This design was run with a modified .lib file in place of the original IHP SG13G2 PDK's. Gate delays, capacitances and power were changed (see the excerpt below), so these are not the results of the original IHP SG13G2. The PDK's .lef, .gds and wire RC files are unchanged.

**src/rtl/issue_pkg.sv**
```systemverilog
// Shared types and constants for the issue controller: FSM states, ARM condition
// codes, NZCV bit positions and instruction-field positions.
package issue_pkg;

    typedef enum logic [1:0] {IDLE, CHECK, WAIT_FLAGS, ISSUE} issState_t;

    localparam logic [3:0] COND_EQ = 4'h0;
    localparam logic [3:0] COND_NE = 4'h1;
    localparam logic [3:0] COND_CS = 4'h2;
    localparam logic [3:0] COND_CC = 4'h3;
    localparam logic [3:0] COND_MI = 4'h4;
    localparam logic [3:0] COND_PL = 4'h5;
    localparam logic [3:0] COND_VS = 4'h6;
    localparam logic [3:0] COND_VC = 4'h7;
    localparam logic [3:0] COND_HI = 4'h8;
    localparam logic [3:0] COND_LS = 4'h9;
    localparam logic [3:0] COND_GE = 4'hA;
    localparam logic [3:0] COND_LT = 4'hB;
    localparam logic [3:0] COND_GT = 4'hC;
    localparam logic [3:0] COND_LE = 4'hD;
    localparam logic [3:0] COND_AL = 4'hE;
    localparam logic [3:0] COND_NV = 4'hF;

    localparam int FLAG_N = 3;
    localparam int FLAG_Z = 2;
    localparam int FLAG_C = 1;
    localparam int FLAG_V = 0;

    localparam int S_BIT    = 20;
    localparam int CLASS_HI = 27;
    localparam int CLASS_LO = 26;

    // Data-processing class with the S bit set writes NZCV.
    function automatic logic setsFlags(input logic [31:0] instr);
        return (instr[CLASS_HI:CLASS_LO] == 2'b00) && instr[S_BIT];
    endfunction

endpackage

```
**src/rtl/cond_eval.sv**
```systemverilog
// Combinational ARM condition-code evaluator against an NZCV nibble.
module cond_eval
    import issue_pkg::*;
(
    input  logic [3:0] cond,
    input  logic [3:0] nzcv,
    output logic       pass
);

    logic n, z, c, v;
    assign n = nzcv[FLAG_N];
    assign z = nzcv[FLAG_Z];
    assign c = nzcv[FLAG_C];
    assign v = nzcv[FLAG_V];

    always_comb begin
        pass = 1'b0;
        case (cond)
            COND_EQ: pass = z;
            COND_NE: pass = !z;
            COND_CS: pass = c;
            COND_CC: pass = !c;
            COND_MI: pass = n;
            COND_PL: pass = !n;
            COND_VS: pass = v;
            COND_VC: pass = !v;
            COND_HI: pass = c && !z;
            COND_LS: pass = !c || z;
            COND_GE: pass = (n == v);
            COND_LT: pass = (n != v);
            COND_GT: pass = !z && (n == v);
            COND_LE: pass = z || (n != v);
            COND_AL: pass = 1'b1;
            default: pass = 1'b0;
        endcase
    end

endmodule

```
**src/rtl/issue_ctrl.sv**
```systemverilog
// Issue controller: replay/fetch arbitration, condition squash and flag-hazard tracking.
// Define ISSUE_CTRL_PERF_EN to add issued/squashed/stall performance counters.
module issue_ctrl
    import issue_pkg::*;
#(
    parameter int MAX_PEND = 3,
    parameter int PEND_W   = 2
) (
    input  logic              clk,
    input  logic              rst,
    input  logic              fe_valid,
    output logic              fe_ready,
    input  logic [31:0]       fe_instr,
    input  logic              rp_valid,
    output logic              rp_ready,
    input  logic [31:0]       rp_instr,
    input  logic [3:0]        cpsr_flags,
    input  logic              flags_wb,
    output logic              iss_valid,
    input  logic              iss_ready,
    output logic [31:0]       iss_instr,
    output logic              squash,
    output logic [PEND_W-1:0] pending_cnt
`ifdef ISSUE_CTRL_PERF_EN
    ,
    output logic [31:0]       issued_cnt,
    output logic [31:0]       squashed_cnt,
    output logic [31:0]       stall_cyc
`endif
);

    issState_t         state, nextState;
    logic [31:0]       capInstr;
    logic [PEND_W-1:0] pendCnt;
    logic              squashQ, squashNext, stallNow;
    logic              condPass, accept, issHs, incPend;
    logic              isCond, pendZero, limitHold;

    cond_eval uCondEval (
        .cond (capInstr[31:28]),
        .nzcv (cpsr_flags),
        .pass (condPass)
    );

    assign rp_ready    = (state == IDLE) && !rst;
    assign fe_ready    = (state == IDLE) && !rp_valid && !rst;
    assign accept      = (rp_valid && rp_ready) || (fe_valid && fe_ready);
    assign iss_valid   = (state == ISSUE);
    assign iss_instr   = capInstr;
    assign squash      = squashQ;
    assign pending_cnt = pendCnt;

    assign issHs     = (state == ISSUE) && iss_ready;
    assign incPend   = issHs && setsFlags(capInstr);
    assign isCond    = capInstr[31:28] != COND_AL;
    assign pendZero  = (pendCnt == '0);
    assign limitHold = setsFlags(capInstr) && (pendCnt == PEND_W'(MAX_PEND));

    always_comb begin
        nextState  = state;
        squashNext = 1'b0;
        stallNow   = 1'b0;
        case (state)
            IDLE: if (accept) nextState = CHECK;
            CHECK: begin
                // Conditional instructions never see flags with setters in flight.
                if (isCond && !pendZero) begin
                    nextState = WAIT_FLAGS;
                end else if (limitHold) begin
                    stallNow = 1'b1;
                end else if (condPass) begin
                    nextState = ISSUE;
                end else begin
                    squashNext = 1'b1;
                    nextState  = IDLE;
                end
            end
            WAIT_FLAGS: begin
                stallNow = 1'b1;
                if (pendZero) nextState = CHECK;
            end
            ISSUE: if (iss_ready) nextState = IDLE;
            default: nextState = IDLE;
        endcase
    end

    always_ff @(posedge clk) begin
        if (rst) begin
            state    <= IDLE;
            capInstr <= '0;
            pendCnt  <= '0;
            squashQ  <= 1'b0;
        end else begin
            state   <= nextState;
            squashQ <= squashNext;
            if ((state == IDLE) && accept)
                capInstr <= rp_valid ? rp_instr : fe_instr;
            // A writeback coinciding with an increment cancels it; no underflow.
            case ({incPend, flags_wb})
                2'b10:   pendCnt <= pendCnt + 1'b1;
                2'b01:   if (!pendZero) pendCnt <= pendCnt - 1'b1;
                default: pendCnt <= pendCnt;
            endcase
        end
    end

`ifdef ISSUE_CTRL_PERF_EN
    always_ff @(posedge clk) begin
        if (rst) begin
            issued_cnt   <= '0;
            squashed_cnt <= '0;
            stall_cyc    <= '0;
        end else begin
            if (issHs)    issued_cnt   <= issued_cnt + 1;
            if (squashQ)  squashed_cnt <= squashed_cnt + 1;
            if (stallNow) stall_cyc    <= stall_cyc + 1;
        end
    end
`endif

endmodule

```
**config.mk**
```make
export PLATFORM = ihp-sg13g2
export DESIGN_NAME = issue_ctrl
export DESIGN_NICKNAME = d
export VERILOG_FILES = /design/src/rtl/issue_pkg.sv /design/src/rtl/cond_eval.sv /design/src/rtl/issue_ctrl.sv
export SDC_FILE = /design/constraint.sdc
export NUM_CORES = 1
export LEC_CHECK = 0
export ABC_CLOCK_PERIOD_IN_PS = 1200
export BUFFER_PORTS_ARGS = -buffer_cell sg13g2_buf_2
export CAP_MARGIN = 20
export CORE_MARGIN = 25
export CORE_UTILIZATION = 44
export CTS_BUF_LIST = sg13g2_buf_16
export CTS_CLUSTER_SIZE = 8
export DETAILED_ROUTE_END_ITERATION = 8
export LIB_FILES = /design/modified/sg13g2_stdcell_typ_1p20V_25C.lib
export PLACE_DENSITY = 0.75
export SETUP_SLACK_MARGIN = 0.05
export SLEW_MARGIN = 5
export SYNTH_ARGS = -nofsm -noshare
export SYNTH_HDL_FRONTEND = slang
export SYNTH_SLANG_ARGS = --single-unit
```
**constraint.sdc**
```tcl
create_clock -name clk -period 1.2 [get_ports clk]
set_clock_uncertainty 0.15 [all_clocks]
set_input_delay 0.12 -clock clk [delete_from_list [all_inputs] [get_ports clk]]
set_output_delay 0.12 -clock clk [all_outputs]
set_load 0.05 [all_outputs]
```
**ihp-sg13g2_excerpts/config.mk**
```make
# From ihp-sg13g2/config.mk (excerpt)
# A value set with ?= is a default, which the design's own settings replace.
export DONT_USE_CELLS += \
sg13g2_lgcp_1 \
sg13g2_sighold \
sg13g2_slgcp_1 \
sg13g2_dfrbp_2
export IO_PLACER_V ?= Metal2
export IO_PLACER_H ?= Metal3
export CORE_MARGIN ?= 17.5
export PLACE_DENSITY ?= 0.65
export MIN_ROUTING_LAYER    ?= Metal2
export MAX_ROUTING_LAYER    ?= Metal5
```
**ihp-sg13g2_excerpts/tech.lef**
```lef
# From ihp-sg13g2/lef/sg13g2_tech.lef (excerpt)
LAYER Metal2
  TYPE ROUTING ;
  DIRECTION VERTICAL ;
  PITCH 0.48 ;
  WIDTH 0.20 ;
END Metal2
LAYER Metal3
  TYPE ROUTING ;
  DIRECTION HORIZONTAL ;
  PITCH 0.42 ;
  WIDTH 0.20 ;
END Metal3
LAYER Metal4
  TYPE ROUTING ;
  DIRECTION VERTICAL ;
  PITCH 0.48 ;
  WIDTH 0.20 ;
END Metal4
LAYER Metal5
  TYPE ROUTING ;
  DIRECTION HORIZONTAL ;
  PITCH 0.42 ;
  WIDTH 0.20 ;
END Metal5
# From ihp-sg13g2/lef/sg13g2_stdcell.lef (excerpt)
SITE CoreSite
  CLASS CORE ;
  SIZE 0.48 BY 3.78 ;
END CoreSite
```
**ihp-sg13g2_excerpts/setRC.tcl**
```tcl
# From ihp-sg13g2/setRC.tcl (excerpt)
# kohm/um and pF/um, for estimates until the routed wires are extracted.
set_layer_rc -layer Metal2 -resistance 2.53519E-03 -capacitance 1.69121E-04
set_layer_rc -layer Metal3 -resistance 1.54329E-03 -capacitance 1.82832E-04
set_layer_rc -layer Metal4 -resistance 6.31424E-04 -capacitance 1.66454E-04
set_layer_rc -layer Metal5 -resistance 6.84051E-04 -capacitance 8.57431E-05
set_wire_rc -signal -resistance 2.07259E-03 -capacitance 1.73072E-04
set_wire_rc -clock -resistance 2.48603E-03 -capacitance 1.44812E-04
```
**ihp-sg13g2_excerpts/modified/cells.lib**
```liberty
/* modified .lib (not the original values) */
/* An excerpt, not the whole library; the values are the modified ones that the flow read. Cells:
   for some kinds of gate, the type with the most instances after synthesis (run 1). It also covers
   part of the worst setup path after layout (run 1). Delay tables are given for some arcs of that
   path, cut to the rows and columns near its slews and loads. Where several tables fit an arc's
   edges, the slowest sets its delay; tables that set no delay on this path are left out. Further
   tables are examples, with their first few index points only. Other cells, attributes and tables
   are omitted. */
/* /design/modified/sg13g2_stdcell_typ_1p20V_25C.lib (modified) */
library (sg13g2_stdcell_typ_1p20V_25C) {
  delay_model : table_lookup;
  capacitive_load_unit (1,pf);
  leakage_power_unit : "1pW";
  time_unit : "1ns";
  voltage_unit : "1V";
  nom_voltage : 1.2;
  power_lut_template (POWER_7x7ds1) {
    variable_1 : input_transition_time;
    variable_2 : total_output_net_capacitance;
  }
  lu_table_template (TIMING_DELAY_7x7ds1) {
    variable_1 : input_net_transition;
    variable_2 : total_output_net_capacitance;
  }
  power_lut_template (passive_POWER_7x1ds1) {
    variable_1 : input_transition_time;
  }
  cell (sg13g2_a21oi_1) {
    area : 9.072;
    cell_leakage_power : 194.611;
    pin (Y) {
      direction : "output";
      function : "!((A1*A2)+B1)";
      max_capacitance : 0.3;
      internal_power () {
        related_pin : "B1";
        rise_power (POWER_7x7ds1) {
          index_1 ("0.0186, 0.0966");
          index_2 ("0.001, 0.0234, 0.039");
          values ( \
            "0.00121263, 0.00145457, 0.00143226", \
            "0.00118049, 0.00132001, 0.00134598" \
          );
        }
      }
    }
    pin (A1) {
      direction : "input";
      capacitance : 0.00352629;
    }
    pin (A2) {
      direction : "input";
      capacitance : 0.0035679;
    }
    pin (B1) {
      direction : "input";
      capacitance : 0.0033676;
    }
  }
  cell (sg13g2_a21oi_2) {
    area : 14.5152;
    pin (Y) {
      direction : "output";
      function : "!((A1*A2)+B1)";
      max_capacitance : 0.6;
      timing () {
        related_pin : "B1";
        timing_sense : negative_unate;
        timing_type : combinational;
        when : "(A1 * !A2)";
        cell_fall (TIMING_DELAY_7x7ds1) {
          index_1 ("0.0186, 0.0966, 0.174");
          index_2 ("0.001, 0.0468");
          values ( \
            "0.0160325, 0.0591278", \
            "0.0315699, 0.0959904", \
            "0.0398351, 0.123506" \
          );
        }
      }
    }
    pin (A1) {
      direction : "input";
      capacitance : 0.00680126;
    }
    pin (A2) {
      direction : "input";
      capacitance : 0.00711393;
    }
    pin (B1) {
      direction : "input";
      capacitance : 0.00659893;
    }
  }
  cell (sg13g2_and2_1) {
    area : 9.072;
    cell_leakage_power : 293.109;
    pin (X) {
      direction : "output";
      function : "(A*B)";
      max_capacitance : 0.3;
      timing () {
        related_pin : "A";
        timing_sense : positive_unate;
        timing_type : combinational;
        cell_rise (TIMING_DELAY_7x7ds1) {
          index_1 ("0.0186, 0.0966");
          index_2 ("0.001, 0.0234");
          values ( \
            "0.0981203, 0.199921", \
            "0.145761, 0.249003" \
          );
        }
      }
    }
    pin (A) {
      direction : "input";
      capacitance : 0.00292394;
    }
    pin (B) {
      direction : "input";
      capacitance : 0.00291654;
    }
  }
  cell (sg13g2_buf_1) {
    area : 7.2576;
    cell_leakage_power : 141.206;
    pin (X) {
      direction : "output";
      function : "A";
      max_capacitance : 0.3;
    }
    pin (A) {
      direction : "input";
      capacitance : 0.00181071;
    }
  }
  cell (sg13g2_buf_16) {
    area : 45.36;
    pin (X) {
      direction : "output";
      function : "A";
      max_capacitance : 4.8;
      timing () {
        related_pin : "A";
        timing_sense : positive_unate;
        timing_type : combinational;
        cell_fall (TIMING_DELAY_7x7ds1) {
          index_1 ("0.0186, 0.0966, 0.174");
          index_2 ("0.001, 0.3744, 0.624");
          values ( \
            "0.0934219, 0.191749, 0.244662", \
            "0.148232, 0.248474, 0.301257", \
            "0.184624, 0.287888, 0.340848" \
          );
        }
      }
    }
    pin (A) {
      direction : "input";
      capacitance : 0.0136399;
    }
  }
  cell (sg13g2_dfrbpq_1) {
    area : 48.9888;
    cell_leakage_power : 581.988;
    pin (Q) {
      direction : "output";
      function : "IQ";
      max_capacitance : 0.3;
    }
    pin (CLK) {
      direction : "input";
      capacitance : 0.00332362;
      internal_power () {
        rise_power (passive_POWER_7x1ds1) {
          index_1 ("0.0186, 0.0966, 0.174");
          values ( \
            "0.00695948, 0.00671611, 0.00673275" \
          );
        }
      }
    }
    pin (D) {
      direction : "input";
      capacitance : 0.00170354;
    }
    pin (RESET_B) {
      direction : "input";
      capacitance : 0.00610399;
    }
    ff (IQ,IQN) {
      clear : "RESET_B'";
      clocked_on : "CLK";
      next_state : "D";
    }
  }
  cell (sg13g2_dfrbpq_2) {
    area : 50.8032;
    pin (Q) {
      direction : "output";
      function : "IQ";
      max_capacitance : 0.6;
      timing () {
        related_pin : "CLK";
        timing_sense : non_unate;
        timing_type : rising_edge;
        cell_fall (TIMING_DELAY_7x7ds1) {
          index_1 ("0.0186, 0.0966");
          index_2 ("0.001, 0.0468");
          values ( \
            "0.188479, 0.258961", \
            "0.230941, 0.301342" \
          );
        }
      }
    }
    pin (CLK) {
      direction : "input";
      capacitance : 0.00333487;
    }
    pin (D) {
      direction : "input";
      capacitance : 0.00170794;
    }
    pin (RESET_B) {
      direction : "input";
      capacitance : 0.00615686;
    }
    ff (IQ,IQN) {
      clear : "RESET_B'";
      clocked_on : "CLK";
      next_state : "D";
    }
  }
  cell (sg13g2_inv_1) {
    area : 5.4432;
    cell_leakage_power : 98.285;
    pin (Y) {
      direction : "output";
      function : "!(A)";
      max_capacitance : 0.3;
      timing () {
        related_pin : "A";
        timing_sense : negative_unate;
        timing_type : combinational;
        cell_rise (TIMING_DELAY_7x7ds1) {
          index_1 ("0.0186, 0.0966");
          index_2 ("0.001, 0.0234, 0.039");
          values ( \
            "0.0296132, 0.122252, 0.184517", \
            "0.0573601, 0.183426, 0.248172" \
          );
        }
      }
    }
    pin (A) {
      direction : "input";
      capacitance : 0.00326889;
    }
  }
  cell (sg13g2_mux4_1) {
    area : 38.1024;
    cell_leakage_power : 776.508;
    pin (X) {
      direction : "output";
      function : "(A0*(!S0*!S1))+(A1*(S0*!S1))+(A2*(!S0*S1))+(A3*(S0*S1))";
      max_capacitance : 0.3;
      timing () {
        related_pin : "A0";
        timing_sense : positive_unate;
        timing_type : combinational;
        cell_rise (TIMING_DELAY_7x7ds1) {
          index_1 ("0.0186, 0.0966");
          index_2 ("0.001, 0.0234, 0.039");
          values ( \
            "0.120994, 0.191114, 0.230685", \
            "0.149992, 0.220231, 0.259817" \
          );
        }
      }
    }
    pin (A0) {
      direction : "input";
      capacitance : 0.00222592;
    }
    pin (A1) {
      direction : "input";
      capacitance : 0.00220779;
    }
    pin (A2) {
      direction : "input";
      capacitance : 0.00222484;
    }
    pin (A3) {
      direction : "input";
      capacitance : 0.00227425;
    }
    pin (S0) {
      direction : "input";
      capacitance : 0.00659902;
    }
    pin (S1) {
      direction : "input";
      capacitance : 0.00401444;
    }
  }
  cell (sg13g2_nand2_2) {
    area : 10.8864;
    pin (Y) {
      direction : "output";
      function : "!(A*B)";
      max_capacitance : 0.6;
      timing () {
        related_pin : "B";
        timing_sense : negative_unate;
        timing_type : combinational;
        cell_fall (TIMING_DELAY_7x7ds1) {
          index_1 ("0.0966, 0.174");
          index_2 ("0.001, 0.0468, 0.078");
          values ( \
            "0.0533406, 0.158242, 0.220746", \
            "0.0657755, 0.187584, 0.252919" \
          );
        }
      }
    }
    pin (A) {
      direction : "input";
      capacitance : 0.00670994;
    }
    pin (B) {
      direction : "input";
      capacitance : 0.00685576;
    }
  }
  cell (sg13g2_nand2b_1) {
    area : 9.072;
    cell_leakage_power : 156.914;
    pin (Y) {
      direction : "output";
      function : "!(!A_N*B)";
      max_capacitance : 0.3;
    }
    pin (A_N) {
      direction : "input";
      capacitance : 0.00269062;
    }
    pin (B) {
      direction : "input";
      capacitance : 0.00363044;
    }
  }
  cell (sg13g2_nor2_1) {
    area : 7.2576;
    cell_leakage_power : 137.653;
    pin (Y) {
      direction : "output";
      function : "!(A+B)";
      max_capacitance : 0.3;
      timing () {
        related_pin : "B";
        timing_sense : negative_unate;
        timing_type : combinational;
        cell_rise (TIMING_DELAY_7x7ds1) {
          index_1 ("0.0186, 0.0966");
          index_2 ("0.001, 0.0234");
          values ( \
            "0.028355, 0.134307", \
            "0.0466546, 0.16255" \
          );
        }
      }
      internal_power () {
        related_pin : "B";
        rise_power (POWER_7x7ds1) {
          index_1 ("0.0186, 0.0966, 0.174");
          index_2 ("0.001, 0.0234");
          values ( \
            "0.0015888, 0.00188597", \
            "0.00152947, 0.00170581", \
            "0.00163907, 0.00169008" \
          );
        }
      }
    }
    pin (A) {
      direction : "input";
      capacitance : 0.00264539;
    }
    pin (B) {
      direction : "input";
      capacitance : 0.00253958;
    }
  }
  cell (sg13g2_nor2_2) {
    area : 10.8864;
    pin (Y) {
      direction : "output";
      function : "!(A+B)";
      max_capacitance : 0.3;
      timing () {
        related_pin : "B";
        timing_sense : negative_unate;
        timing_type : combinational;
        cell_rise (TIMING_DELAY_7x7ds1) {
          index_1 ("0.0186, 0.0966");
          index_2 ("0.001, 0.0234, 0.039");
          values ( \
            "0.0248487, 0.0794538, 0.11598", \
            "0.0412679, 0.106594, 0.14394" \
          );
        }
      }
    }
    pin (A) {
      direction : "input";
      capacitance : 0.00504889;
    }
    pin (B) {
      direction : "input";
      capacitance : 0.00487576;
    }
  }
  cell (sg13g2_nor3_2) {
    area : 16.3296;
    pin (Y) {
      direction : "output";
      function : "!(A+B+C)";
      max_capacitance : 0.6;
      timing () {
        related_pin : "B";
        timing_sense : negative_unate;
        timing_type : combinational;
        cell_rise (TIMING_DELAY_7x7ds1) {
          index_1 ("0.0186, 0.0966, 0.174");
          index_2 ("0.001, 0.0468");
          values ( \
            "0.051758, 0.215516", \
            "0.0713949, 0.23879", \
            "0.083044, 0.25974" \
          );
        }
      }
    }
    pin (A) {
      direction : "input";
      capacitance : 0.00501093;
    }
    pin (B) {
      direction : "input";
      capacitance : 0.00500407;
    }
    pin (C) {
      direction : "input";
      capacitance : 0.00484751;
    }
  }
  cell (sg13g2_o21ai_1) {
    area : 9.072;
    cell_leakage_power : 259.612;
    pin (Y) {
      direction : "output";
      function : "!((A1+A2)*B1)";
      max_capacitance : 0.3;
      timing () {
        related_pin : "A1";
        timing_sense : negative_unate;
        timing_type : combinational;
        cell_rise (TIMING_DELAY_7x7ds1) {
          index_1 ("0.0186, 0.0966");
          index_2 ("0.001, 0.0234, 0.039");
          values ( \
            "0.0949149, 0.31755, 0.469997", \
            "0.135395, 0.363565, 0.516414" \
          );
        }
      }
    }
    pin (A1) {
      direction : "input";
      capacitance : 0.00370871;
    }
    pin (A2) {
      direction : "input";
      capacitance : 0.00367466;
    }
    pin (B1) {
      direction : "input";
      capacitance : 0.00353059;
    }
  }
  cell (sg13g2_or2_1) {
    area : 9.072;
    cell_leakage_power : 160.853;
    pin (X) {
      direction : "output";
      function : "(A+B)";
      max_capacitance : 0.3;
      timing () {
        related_pin : "A";
        timing_sense : positive_unate;
        timing_type : combinational;
        cell_rise (TIMING_DELAY_7x7ds1) {
          index_1 ("0.0186, 0.0966, 0.174");
          index_2 ("0.001, 0.0234");
          values ( \
            "0.064258, 0.139469", \
            "0.106625, 0.182432", \
            "0.133947, 0.210745" \
          );
        }
      }
    }
    pin (A) {
      direction : "input";
      capacitance : 0.00239469;
    }
    pin (B) {
      direction : "input";
      capacitance : 0.00222821;
    }
  }
  cell (sg13g2_tiehi) {
    area : 7.2576;
    cell_leakage_power : 65.6147;
    pin (L_HI) {
      direction : "output";
      function : "1";
    }
  }
  cell (sg13g2_xnor2_1) {
    area : 14.5152;
    cell_leakage_power : 473.284;
    pin (Y) {
      direction : "output";
      function : "!(A^B)";
      max_capacitance : 0.3;
      timing () {
        related_pin : "A";
        timing_sense : non_unate;
        timing_type : combinational;
        cell_rise (TIMING_DELAY_7x7ds1) {
          index_1 ("0.0186, 0.0966, 0.174");
          index_2 ("0.001, 0.0234");
          values ( \
            "0.0636434, 0.218106", \
            "0.0958672, 0.255742", \
            "0.115885, 0.288249" \
          );
        }
      }
    }
    pin (A) {
      direction : "input";
      capacitance : 0.00455365;
    }
    pin (B) {
      direction : "input";
      capacitance : 0.00412153;
    }
  }
}
```
# results with the modified .lib
[The excerpt's cells in the synthesized netlist (run 1)]
Instances and area
  nor2_1: count 68, total area 493.5 µm²
  a21oi_1: count 67, total area 607.8 µm²
  dfrbpq_1: count 37, total area 1812.6 µm²
  buf_1: count 15, total area 108.9 µm²
  o21ai_1: count 7, total area 63.5 µm²
  and2_1: count 5, total area 45.4 µm²
  inv_1: count 5, total area 27.2 µm²
  nand2b_1: count 3, total area 27.2 µm²
  xnor2_1: count 2, total area 29.0 µm²
  or2_1: count 2, total area 18.1 µm²
  mux4_1: count 1, total area 38.1 µm²
  nor3_2: count 1, total area 16.3 µm²
  nand2_2: count 1, total area 10.9 µm²
  tiehi: count 1, total area 7.3 µm²
  types not in the excerpt (13): count 65, total area 662.3 µm²
  total: count 280, total area 3968.1 µm²

[Cell delays on the worst setup path of the routed design (run 1)]
With extracted wires. A load is pins plus wire; the timer also models wire resistance, so a delay can differ from the table's value at that load.
Start of the path
  path kind: register to register
  clock arrival at the launching flip-flop: 0.2330 ns
Arc by arc
  dfrbpq_2: pins CLK to Q, transitions rise to fall, wire delay to the input 0.0000 ns, slew at the input 0.0326 ns, fanout 5, output load 0.0250 pF, cell delay 0.2328 ns, output arrival 0.4658 ns
  nor3_2: pins B to Y, transitions fall to rise, wire delay to the input 0.0004 ns, slew at the input 0.0574 ns, fanout 2, output load 0.0169 pF, cell delay 0.1189 ns, output arrival 0.5851 ns
  nand2_2: pins B to Y, transitions rise to fall, wire delay to the input 0.0003 ns, slew at the input 0.1109 ns, fanout 4, output load 0.0491 pF, cell delay 0.1676 ns, output arrival 0.7530 ns
  buf_16: pins A to X, transitions fall to fall, wire delay to the input 0.0013 ns, slew at the input 0.1453 ns, fanout 5, output load 0.0785 pF, cell delay 0.1919 ns, output arrival 0.9462 ns
  buf_16: pins A to X, transitions fall to fall, wire delay to the input 0.0010 ns, slew at the input 0.0504 ns, fanout 6, output load 0.0494 pF, cell delay 0.1284 ns, output arrival 1.0756 ns
  nor2_2: pins B to Y, transitions fall to rise, wire delay to the input 0.0002 ns, slew at the input 0.0380 ns, fanout 1, output load 0.0180 pF, cell delay 0.0721 ns, output arrival 1.1479 ns
  a21oi_2: pins B1 to Y, transitions rise to fall, wire delay to the input 0.0004 ns, slew at the input 0.0745 ns, fanout 1, output load 0.0070 pF, cell delay 0.0348 ns, output arrival 1.1831 ns
  nor2_1: pins B to Y, transitions fall to rise, wire delay to the input 0.0001 ns, slew at the input 0.0440 ns, fanout 1, output load 0.0051 pF, cell delay 0.0543 ns, output arrival 1.2375 ns
At the end point
  data arrival time: 1.2376 ns
  data required time: 1.1511 ns
  path slack: -0.0865 ns

# results with the modified .lib
==> flow_summary.toml, run 1 <==
[sta]
relSlewSlack_pct = 87.62
setup_ws_ns = -0.08652
hold_violations = 0
min_period_ns = 1.287
rsz0062_at_grt = "yes"
worst_pin_slew_ns = 0.3104
finalSetupTns_ns = -1.612
finalMaxSlewViolations = 0
period_share_pct = 107.2
fmax_mhz = 777.3
drv_fanout = 0
setup_viol = 36

[synth]
synth_cell_types = 27
yosys-top-cells-area = "dfrbpq_1 (46%), a21oi_1 (15%), nor2_1 (12%)"
yosysTopAreaCell = "dfrbpq_1"
synth_top_cell_area_share_pct = 45.68
synth-seq-cells = 37
synth_flop_cell = "dfrbpq_1"
syn_inst = 280
yosysWarnings = 1
synth_area_per_cell_sq_um = 14.17
syn_area_sq_mm = 0.003968
synth-seq-area-share_pct = 45.68

[power_and_ir_drop]
leakage_nw = 207.5
p_sw_share_pct = 31.90
seqPwrFrac_pct = 35.8
power_frac_comb_pct = 29.3
power_mw = 3.299
power_density_mw_per_mm2 = 436.4
ir_drop_mv = 4.187
p_int_mw = 2.246
clock_power_share_pct = 34.8
p_switching_mw = 1.053

[cts]
cts_made_buffers = 9
cts_sinks = 37
cts_root_buf = "buf_16"
tritoncts = "built"
clockBufferDepth = 2
clock_latency_ns = 0.24
clkTransAtPathRegs_ns = 0.04
cts.htree.levels = 3

[worst_setup_path]
cp_slowest_cell = "dfrbpq_2"
regToRegStartpoint = "state[1]"
ff2ff_setup_slack_ns = -0.09
end_kind = "register"
path_buf_inv = 2
cp_data_arrival_time_ns = 1.24
cpMostUsedCell = "buf_16"
reg2reg_depth = 7
cp-start-kind = "register"
max_stage_delay_ns = 0.23
worstPathMaxFanout = 6
r2r-end = "iss_instr[31]"
required_ns = 1.15
cp_cell_sequence = "nor3_2, nand2_2, buf_16, buf_16, nor2_2, a21oi_2, nor2_1"
crit_family = "simple AND/OR/NAND/NOR gates"
path_class = "register to register"

[floorplanning]
io-pin-count = 112
taps = 0
fp.dieW_um = 145.0
die_h_um = 145.0
rows = 24
die-area_sq_mm = 0.02101
initial_utilization_pct = 46.49
core_sq_mm = 0.008535

[global_route]
grt_util_metal2_pct = 21.82
grt_overflow = 0
grt_use_metal4_pct = 0.1070
metal3_usage_pct = 10.91
grt_pass1_wl_um = 18350
grt_start_max_net_pins = 9
grt_pass1_vias = 2617
grt.total_usage_pct = 7.886
antenna_found_initial = 0
busiest_layer = "Metal2"

[routing]
first_pass_iters = 4
drc_errors = 0
drt_iter0_markers = 218
vias = 2718
via_per_inst = 5.288
postRouteAntennaNets = 0
routed_wl_um = 14100
avgRoutedWirePerCell_um = 27.43

[run]
drv_cap = 0

[place]
gp_congestion = 0.5370
place_ws_ns = -0.1178
io_buffers = 111
place_area_sq_mm = 0.005472
hpwlAfterDp_um = 9398

[min_path]
min_path_cells = 5
worstHoldEndpoint = "iss_instr[14]"
hold_class = "input port to register"
min-delay-start = "rp_instr[14]"

[run_status]
outcome = "complete, but fails checks"
violations = "negative setup slack"

[layout]
final_area_sq_mm = 0.007561
most-common-layout-cells = "buf_2 (114), nor2_2 (54), a21oi_1 (43)"
final_nets = 583
mostFrequentLayoutCell = "buf_2"
drive_gt1_share_pct = 48.64
final_util_pct = 88.58
areaGrowthSynthToFinish_pct = 90.53
diodes = 0
-- worst max path at each step --
stage | from | slack [ns] | end | cells after the start
2_1_floorplan | state[1] | -0.13 | iss_instr[15] | 7
3_3_place_gp | cpsr_flags[3] | -0.05 | state[1] | 6
3_5_place_dp | cpsr_flags[3] | -0.12 | state[0] | 6
4_1_cts | state[1] | -0.04 | rp_ready | 3
5_1_grt | state[1] | -0.15 | iss_instr[31] | 7
6_report | state[1] | -0.09 | iss_instr[31] | 7
-- layer usage --
metal | wire length (um) | vias to the layer above
Metal2 | 7858 | 1223
Metal1 | - | 1397
Metal4 | 914 | 0
Metal3 | 5326 | 98
Metal5 | 0 | -
-- metrics by stage --
stage	instances	hold WS, ns
floorplan	316	0.1217
global placement	459	0.1473
detailed placement	459	0.1535
CTS	508	0.0007831
global route	514	0.01134
finish	514	0.005177
-- repair_timing --
| item | in CTS | in global routing |
|---|---|---|
| hold endpoints to repair | 24 | 0 |
| endpoints found under the setup margin | 40 | 45 |
| setup buffers | 8 | 6 |
| pin swaps | 21 | 43 |
| resized for setup | 65 | 97 |
| cloned | 0 | 0 |
| hold buffers | 25 | 0 |
-- power groups by stage --
stage	combinational (mW)	sequential, mW	clock, mW
floorplan	0.258	1.31	0
global placement	0.579	1.18	0
detailed placement	0.599	1.18	0
CTS	0.775	1.17	1.15
global route	1.04	1.19	1.21
finish	0.967	1.18	1.15
-- synth_stat cells (2+ instances only) --
cell / instances
a21oi_1: 67
a221oi_1: 4
and2_1: 5
buf_1: 15
buf_2: 2
buf_8: 2
dfrbpq_1: 37
inv_1: 5
nand2_1: 3
nand2b_1: 3
nand3_1: 2
nor2_1: 68
nor2b_1: 39
nor3_1: 7
o21ai_1: 7
or2_1: 2
xnor2_1: 2
-- cell families (layout without fill, tap and decap cells) --
group / after synthesis / after routing / share of synthesized area [%]
AND/OR/NAND/NOR: 134 / 134 / 27.80
AO/OA/AOI/OAI: 79 / 79 / 18.70
flip-flops: 37 / 37 / 45.68
buffers and inverters: 24 / 222 / 5.075
XOR/XNOR: 3 / 3 / 1.097
multiplexers: 2 / 2 / 1.463
other: 1 / 37 / 0.1829
-- sequential cells by signal, summed over array words and instances (netlist names) --
name and flops:
squash 1, state 2, pending_cnt 2, iss_instr 32
-- final cells by class --
class / count / area [sq um]
Sequential cell: 37 / 1827
Fill cell: 240 / 974.3
Timing Repair Buffer: 201 / 2671
Multi-Input combinational cell: 218 / 2321
Clock buffer: 9 / 408.2
Tie cell: 37 / 268.5
Inverter: 5 / 27.22
Clock inverter: 7 / 38.10
-- tightest hold or removal path: cells and delay by family --
family,cells,cell delay (ns)
buffers and inverters,1,0.08
and+or+nand+nor,2,0.05
AOI/OAI and AO/OA,2,0.10
(Power assumes the default switching activity.)
==> run 2, diff against run 1 <==
- CORE_MARGIN: 25 -> default
# results with the modified .lib
==> run 2 against run 1 <==
  * The run still ends with negative setup slack unresolved
  * Global-route usage rose by 0.80 points
  * Highest routed layer unchanged
  * Largest cell class unchanged
  * Setup slack better by 0.046 ns
  * Utilization fell by 4.1 points
  * Design area fell by 4.1%
  * Flip-flop and latch count unchanged
  * Cell count grew 1.9%
==> flow_summary.toml, run 2 (synthesized netlist as in run 1, its figures left out) <==
[floorplanning]
die_h_um = 130.0
taps = 0
fp.dieW_um = 130.0
initial_utilization_pct = 46.26
rows = 24
core_sq_mm = 0.008578
die-area_sq_mm = 0.01689
io-pin-count = 112

[place]
placedCellCount = 476
place_ws_ns = -0.09384
place_area_sq_mm = 0.005605
gp_congestion = 0.5468
hpwlAfterDp_um = 8231
io_buffers = 111

[layout]
areaGrowthSynthToFinish_pct = 82.72
diodes = 0
final_nets = 593
largest_reg_flops = 32
drive_gt1_share_pct = 41.98
mostFrequentLayoutCell = "buf_2"
most-common-layout-cells = "buf_2 (122), a21oi_1 (54), buf_1 (40)"
final_cell_count_no_fill = 524
final_area_sq_mm = 0.007250
final_util_pct = 84.52
fill_cells = 332

[cts]
clkTransAtPathRegs_ns = 0.04
clock_latency_ns = 0.24
clockBufferDepth = 2
cts_root_buf = "buf_16"
cts_sinks = 37
cts_made_buffers = 9
cts.htree.levels = 3
tritoncts = "built"

[sta]
fmax_mhz = 806.0
fin_hold_ws_ns = 0.01130
finalMaxSlewViolations = 0
hold_violations = 0
period_share_pct = 103.4
drv_fanout = 0
min_period_ns = 1.241
finalSetupTns_ns = -0.2016
worst_pin_slew_ns = 0.2397
rsz0062_at_grt = "yes"
setup_ws_ns = -0.04064
setup_viol = 10
relSlewSlack_pct = 90.44

[power_and_ir_drop]
ir_drop_mv = 2.717
seqPwrFrac_pct = 37.2
clock_power_share_pct = 36.1
power_mw = 3.154
power_frac_comb_pct = 26.7
p_switching_uw = 970.7
p_sw_share_pct = 30.78
p_int_mw = 2.183
power_density_mw_per_mm2 = 435.0
leakage_nw = 204.8

[worst_setup_path]
max_stage_delay_ns = 0.25
cp.depth = 5
end_kind = "register"
path_buf_inv = 1
cp_cell_sequence = "nand2_2, o21ai_1, and2_1, inv_2, nor3_2"
reg2reg_depth = 5
cp-start-kind = "register"
worstPathMaxFanout = 5
path_class = "register to register"
cp_data_arrival_time_ns = 1.19
cp_slowest_cell = "o21ai_1"
required_ns = 1.15
crit_family = "simple AND/OR/NAND/NOR gates"

[run]
drv_cap = 0

[global_route]
grt_overflow = 0
grt_pass1_wl_um = 16650
grt_pass1_vias = 2533
antenna_found_initial = 0
grt.total_usage_pct = 8.691
grt_start_max_net_pins = 9

[routing]
postRouteAntennaNets = 0
drt_iter0_markers = 113
via_per_inst = 4.868
route.metal3.wl_um = 4412
vias = 2551
avgRoutedWirePerCell_um = 21.63
drc_errors = 0
first_pass_iters = 4
wl_metal4_um = 158
routed_wl_um = 11340
wl_metal2_um = 6765

[run_status]
violations = "negative setup slack"
outcome = "complete, but fails checks"

[min_path]
min_path_cells = 5
hold_class = "input port to register"
run 2: cell types whose count changed in the layout (fill, tap and decap cells not counted), sizes merged:
cell,before,now
buf,185,195
run 2: layout make-up:
cell class                      instances  area (sq um)  area share (%)
Timing Repair Buffer                  211          2502           34.51
Clock buffer                            9         408.2           5.631
Clock inverter                          7         38.10          0.5255
Multi-Input combinational cell        218          2179           30.06
Sequential cell                        37          1825           25.18
Tie cell                               37         268.5           3.704
Inverter                                5         29.03          0.4004
run 2: per-layer routing:
metal	up-vias	track usage [%]	part of all wire (%)
Metal5	-	0	0
Metal4	0	0	1.4
Metal3	36	12.54	39
Metal2	1105	23.68	60
Metal1	1410	-	-
run 2: repair_timing:
item,CTS,global route
gates resized for setup,69,43
setup buffers,3,5
endpoints found under the setup margin,41,45
hold buffers,24,1
endpoints found under the hold margin,24,1
pin swaps,25,20
run 2: power by group through the flow:
| stage | registers, mW | clock network [mW] | logic [mW] |
|---|---|---|---|
| after floorplan | 1.31 | 0 | 0.258 |
| after global placement | 1.18 | 0 | 0.586 |
| after detailed placement | 1.18 | 0 | 0.603 |
| after CTS | 1.17 | 1.16 | 0.760 |
| after global routing | 1.18 | 1.21 | 0.907 |
| final | 1.17 | 1.14 | 0.841 |
run 2: worst min-delay path: cells and delay by family:
| family | cells | cell delay, ns |
|---|---|---|
| AO/OA/AOI/OAI | 2 | 0.11 |
| buffers and inverters | 1 | 0.08 |
| AND/OR/NAND/NOR | 2 | 0.05 |
run 2: final timing paths:
path | end | slack [ns] | start
max | squash | -0.04 | iss_instr[30]
max reg2reg | squash | -0.04 | iss_instr[30]
min | iss_instr[16] | 0.01 | rp_instr[16]
min reg2reg | iss_instr[18] | 0.16 | iss_instr[18]
==> run 3, diff against run 2 <==
==> constraint.sdc (replaced) <==
create_clock -name clk -period 1.2 [get_ports clk]
set_clock_uncertainty 0.15 [all_clocks]
set_input_delay 0.3 -clock clk [delete_from_list [all_inputs] [get_ports clk]]
set_output_delay 0.3 -clock clk [all_outputs]
set_load 0.05 [all_outputs]
# results with the modified .lib
==> run 3 against run 2 <==
  * The flow still finishes with violations (negative setup slack)
  * Sequential power is essentially flat
  * Flip-flop and latch count is the same
  * Utilization grew 3.9 points
  * Via count grew 5.0%
  * Largest cell class unchanged
  * Critical path depth grew 3
  * Setup slack lost 0.14 ns
  * Highest routed layer unchanged
  * Hold slack gained 0.15 ns
==> flow_summary.toml, run 3 (synthesized netlist as in run 1, its figures left out) <==
[run_status]
outcome = "complete, but fails checks"
violations = "negative setup slack"

[sta]
finalMaxSlewViolations = 0
relSlewSlack_pct = 90.61
fmax_mhz = 726.2
rsz0062_at_grt = "yes"
setup_viol = 42
drv_fanout = 0
worst_pin_slew_ns = 0.2355
finalSetupTns_ns = -5.186
min_period_ns = 1.377
hold_violations = 0
setup_ws_ns = -0.1771
period_share_pct = 114.8

[routing]
routed_wl_um = 12630
postRouteAntennaNets = 0
first_pass_iters = 4
avgRoutedWirePerCell_um = 24.95
drc_errors = 0
drt_iter0_markers = 203
vias = 2679
via_per_inst = 5.294

[place]
place_ws_ns = -0.2741
gp_congestion = 0.5483
io_buffers = 111
hpwlAfterDp_um = 8038

[floorplanning]
die-area_sq_mm = 0.01689
fp.dieW_um = 130.0
die_h_um = 130.0
rows = 24
core_sq_mm = 0.008578
io-pin-count = 112
taps = 0
initial_utilization_pct = 46.26

[worst_setup_path]
max_stage_delay_ns = 0.22
worstSetupStartpoint = "state[0]"
cpMostUsedCell = "nor2_1"
r2r-end = "iss_instr[6]"
cp_slowest_cell = "dfrbpq_2"
cp_data_arrival_time_ns = 1.33
end_kind = "register"
cp-start-kind = "register"
ff2ff_setup_slack_ns = -0.18
path_class = "register to register"
regToRegStartpoint = "state[0]"
worstPathMaxFanout = 7
cp_cell_sequence = "nor3_2, buf_2, nand2_2, buf_16, buf_1, nor2_1, a21oi_1, nor2_1"
reg2reg_depth = 8
required_ns = 1.15

[run]
drv_cap = 0

[min_path]
min-delay-start = "iss_instr[14]"
min_path_cells = 2
hold_class = "register to register"
worstHoldEndpoint = "iss_instr[14]"

[layout]
multi_input_area_sq_mm = 0.002214
fill_cells = 261
drive_gt1_share_pct = 45.26
diodes = 0
mostFrequentLayoutCell = "buf_2"
areaGrowthSynthToFinish_pct = 91.13
final_util_pct = 88.41
seqCellArea_sq_mm = 0.001831
final_nets = 577
most-common-layout-cells = "buf_2 (85), a21oi_1 (52), buf_1 (52)"
largest_reg_flops = 32

[power_and_ir_drop]
ir_drop_mv = 4.132
leakage_nw = 211.9
power_density_mw_per_mm2 = 432.6

[cts]
clock_latency_ns = 0.24
clockBufferDepth = 2
clkTransAtPathRegs_ns = 0.03
cts_sinks = 37
cts_made_buffers = 9
cts_root_buf = "buf_16"
tritoncts = "built"
cts.htree.levels = 3

[global_route]
grt_pass1_vias = 2557
grt_start_max_net_pins = 9
grt_overflow = 0
grt.total_usage_pct = 8.915
antenna_found_initial = 0
grt_pass1_wl_um = 16730
## run 3: final cells by class
class / count / share of cell area (%)
Clock inverter: 5 / 0.3589
Sequential cell: 37 / 24.14
Inverter: 5 / 0.3589
Multi-Input combinational cell: 218 / 29.19
Tie cell: 37 / 3.541
Clock buffer: 9 / 5.383
Timing Repair Buffer: 195 / 37.03
## run 3: how the worst max path moves through the flow
stage | end | cells after the start
floorplan | iss_instr[15] | 7
global placement | state[1] | 6
detailed placement | iss_instr[5] | 8
CTS | fe_ready | 4
global route | iss_instr[6] | 8
finish | iss_instr[6] | 8
## run 3: report_power, final
group	total, mW	internal, mW	switching (mW)
registers	1.18	1.13	0.0520
logic	0.969	0.432	0.537
clock network	1.13	0.704	0.424
## run 3: critical path, delay by kind of cell, from the launching register on
family                 cells  cell delay, ns
AOI/OAI and AO/OA          1            0.03
buffers and inverters      3            0.47
and+or+nand+nor            4            0.36
DFF                        1            0.22
## run 3: what timing repair did
item	in CTS	in global routing
hold buffers	0	0
gates resized for setup	107	81
setup endpoints to repair	44	70
pin swaps	35	16
setup buffers	18	6
## run 3: through the flow
step                total power, mW  hold WS, ns  area, sq um  std cells
floorplan                     1.570       0.2393         4260        316
global placement              1.762       0.1448         5556        470
detailed placement            1.780       0.1473         5556        470
CTS                           3.134       0.1586         7011        501
global route                  3.426       0.1656         7584        506
finish                        3.281       0.1566         7584        506
## run 3: metal layers
layer,vias up,global-route usage [%],wire length (um)
Metal1,1375,-,-
Metal2,1208,23.79,7104
Metal3,96,12.95,4855
Metal4,0,0.3855,665
Metal5,-,0,0
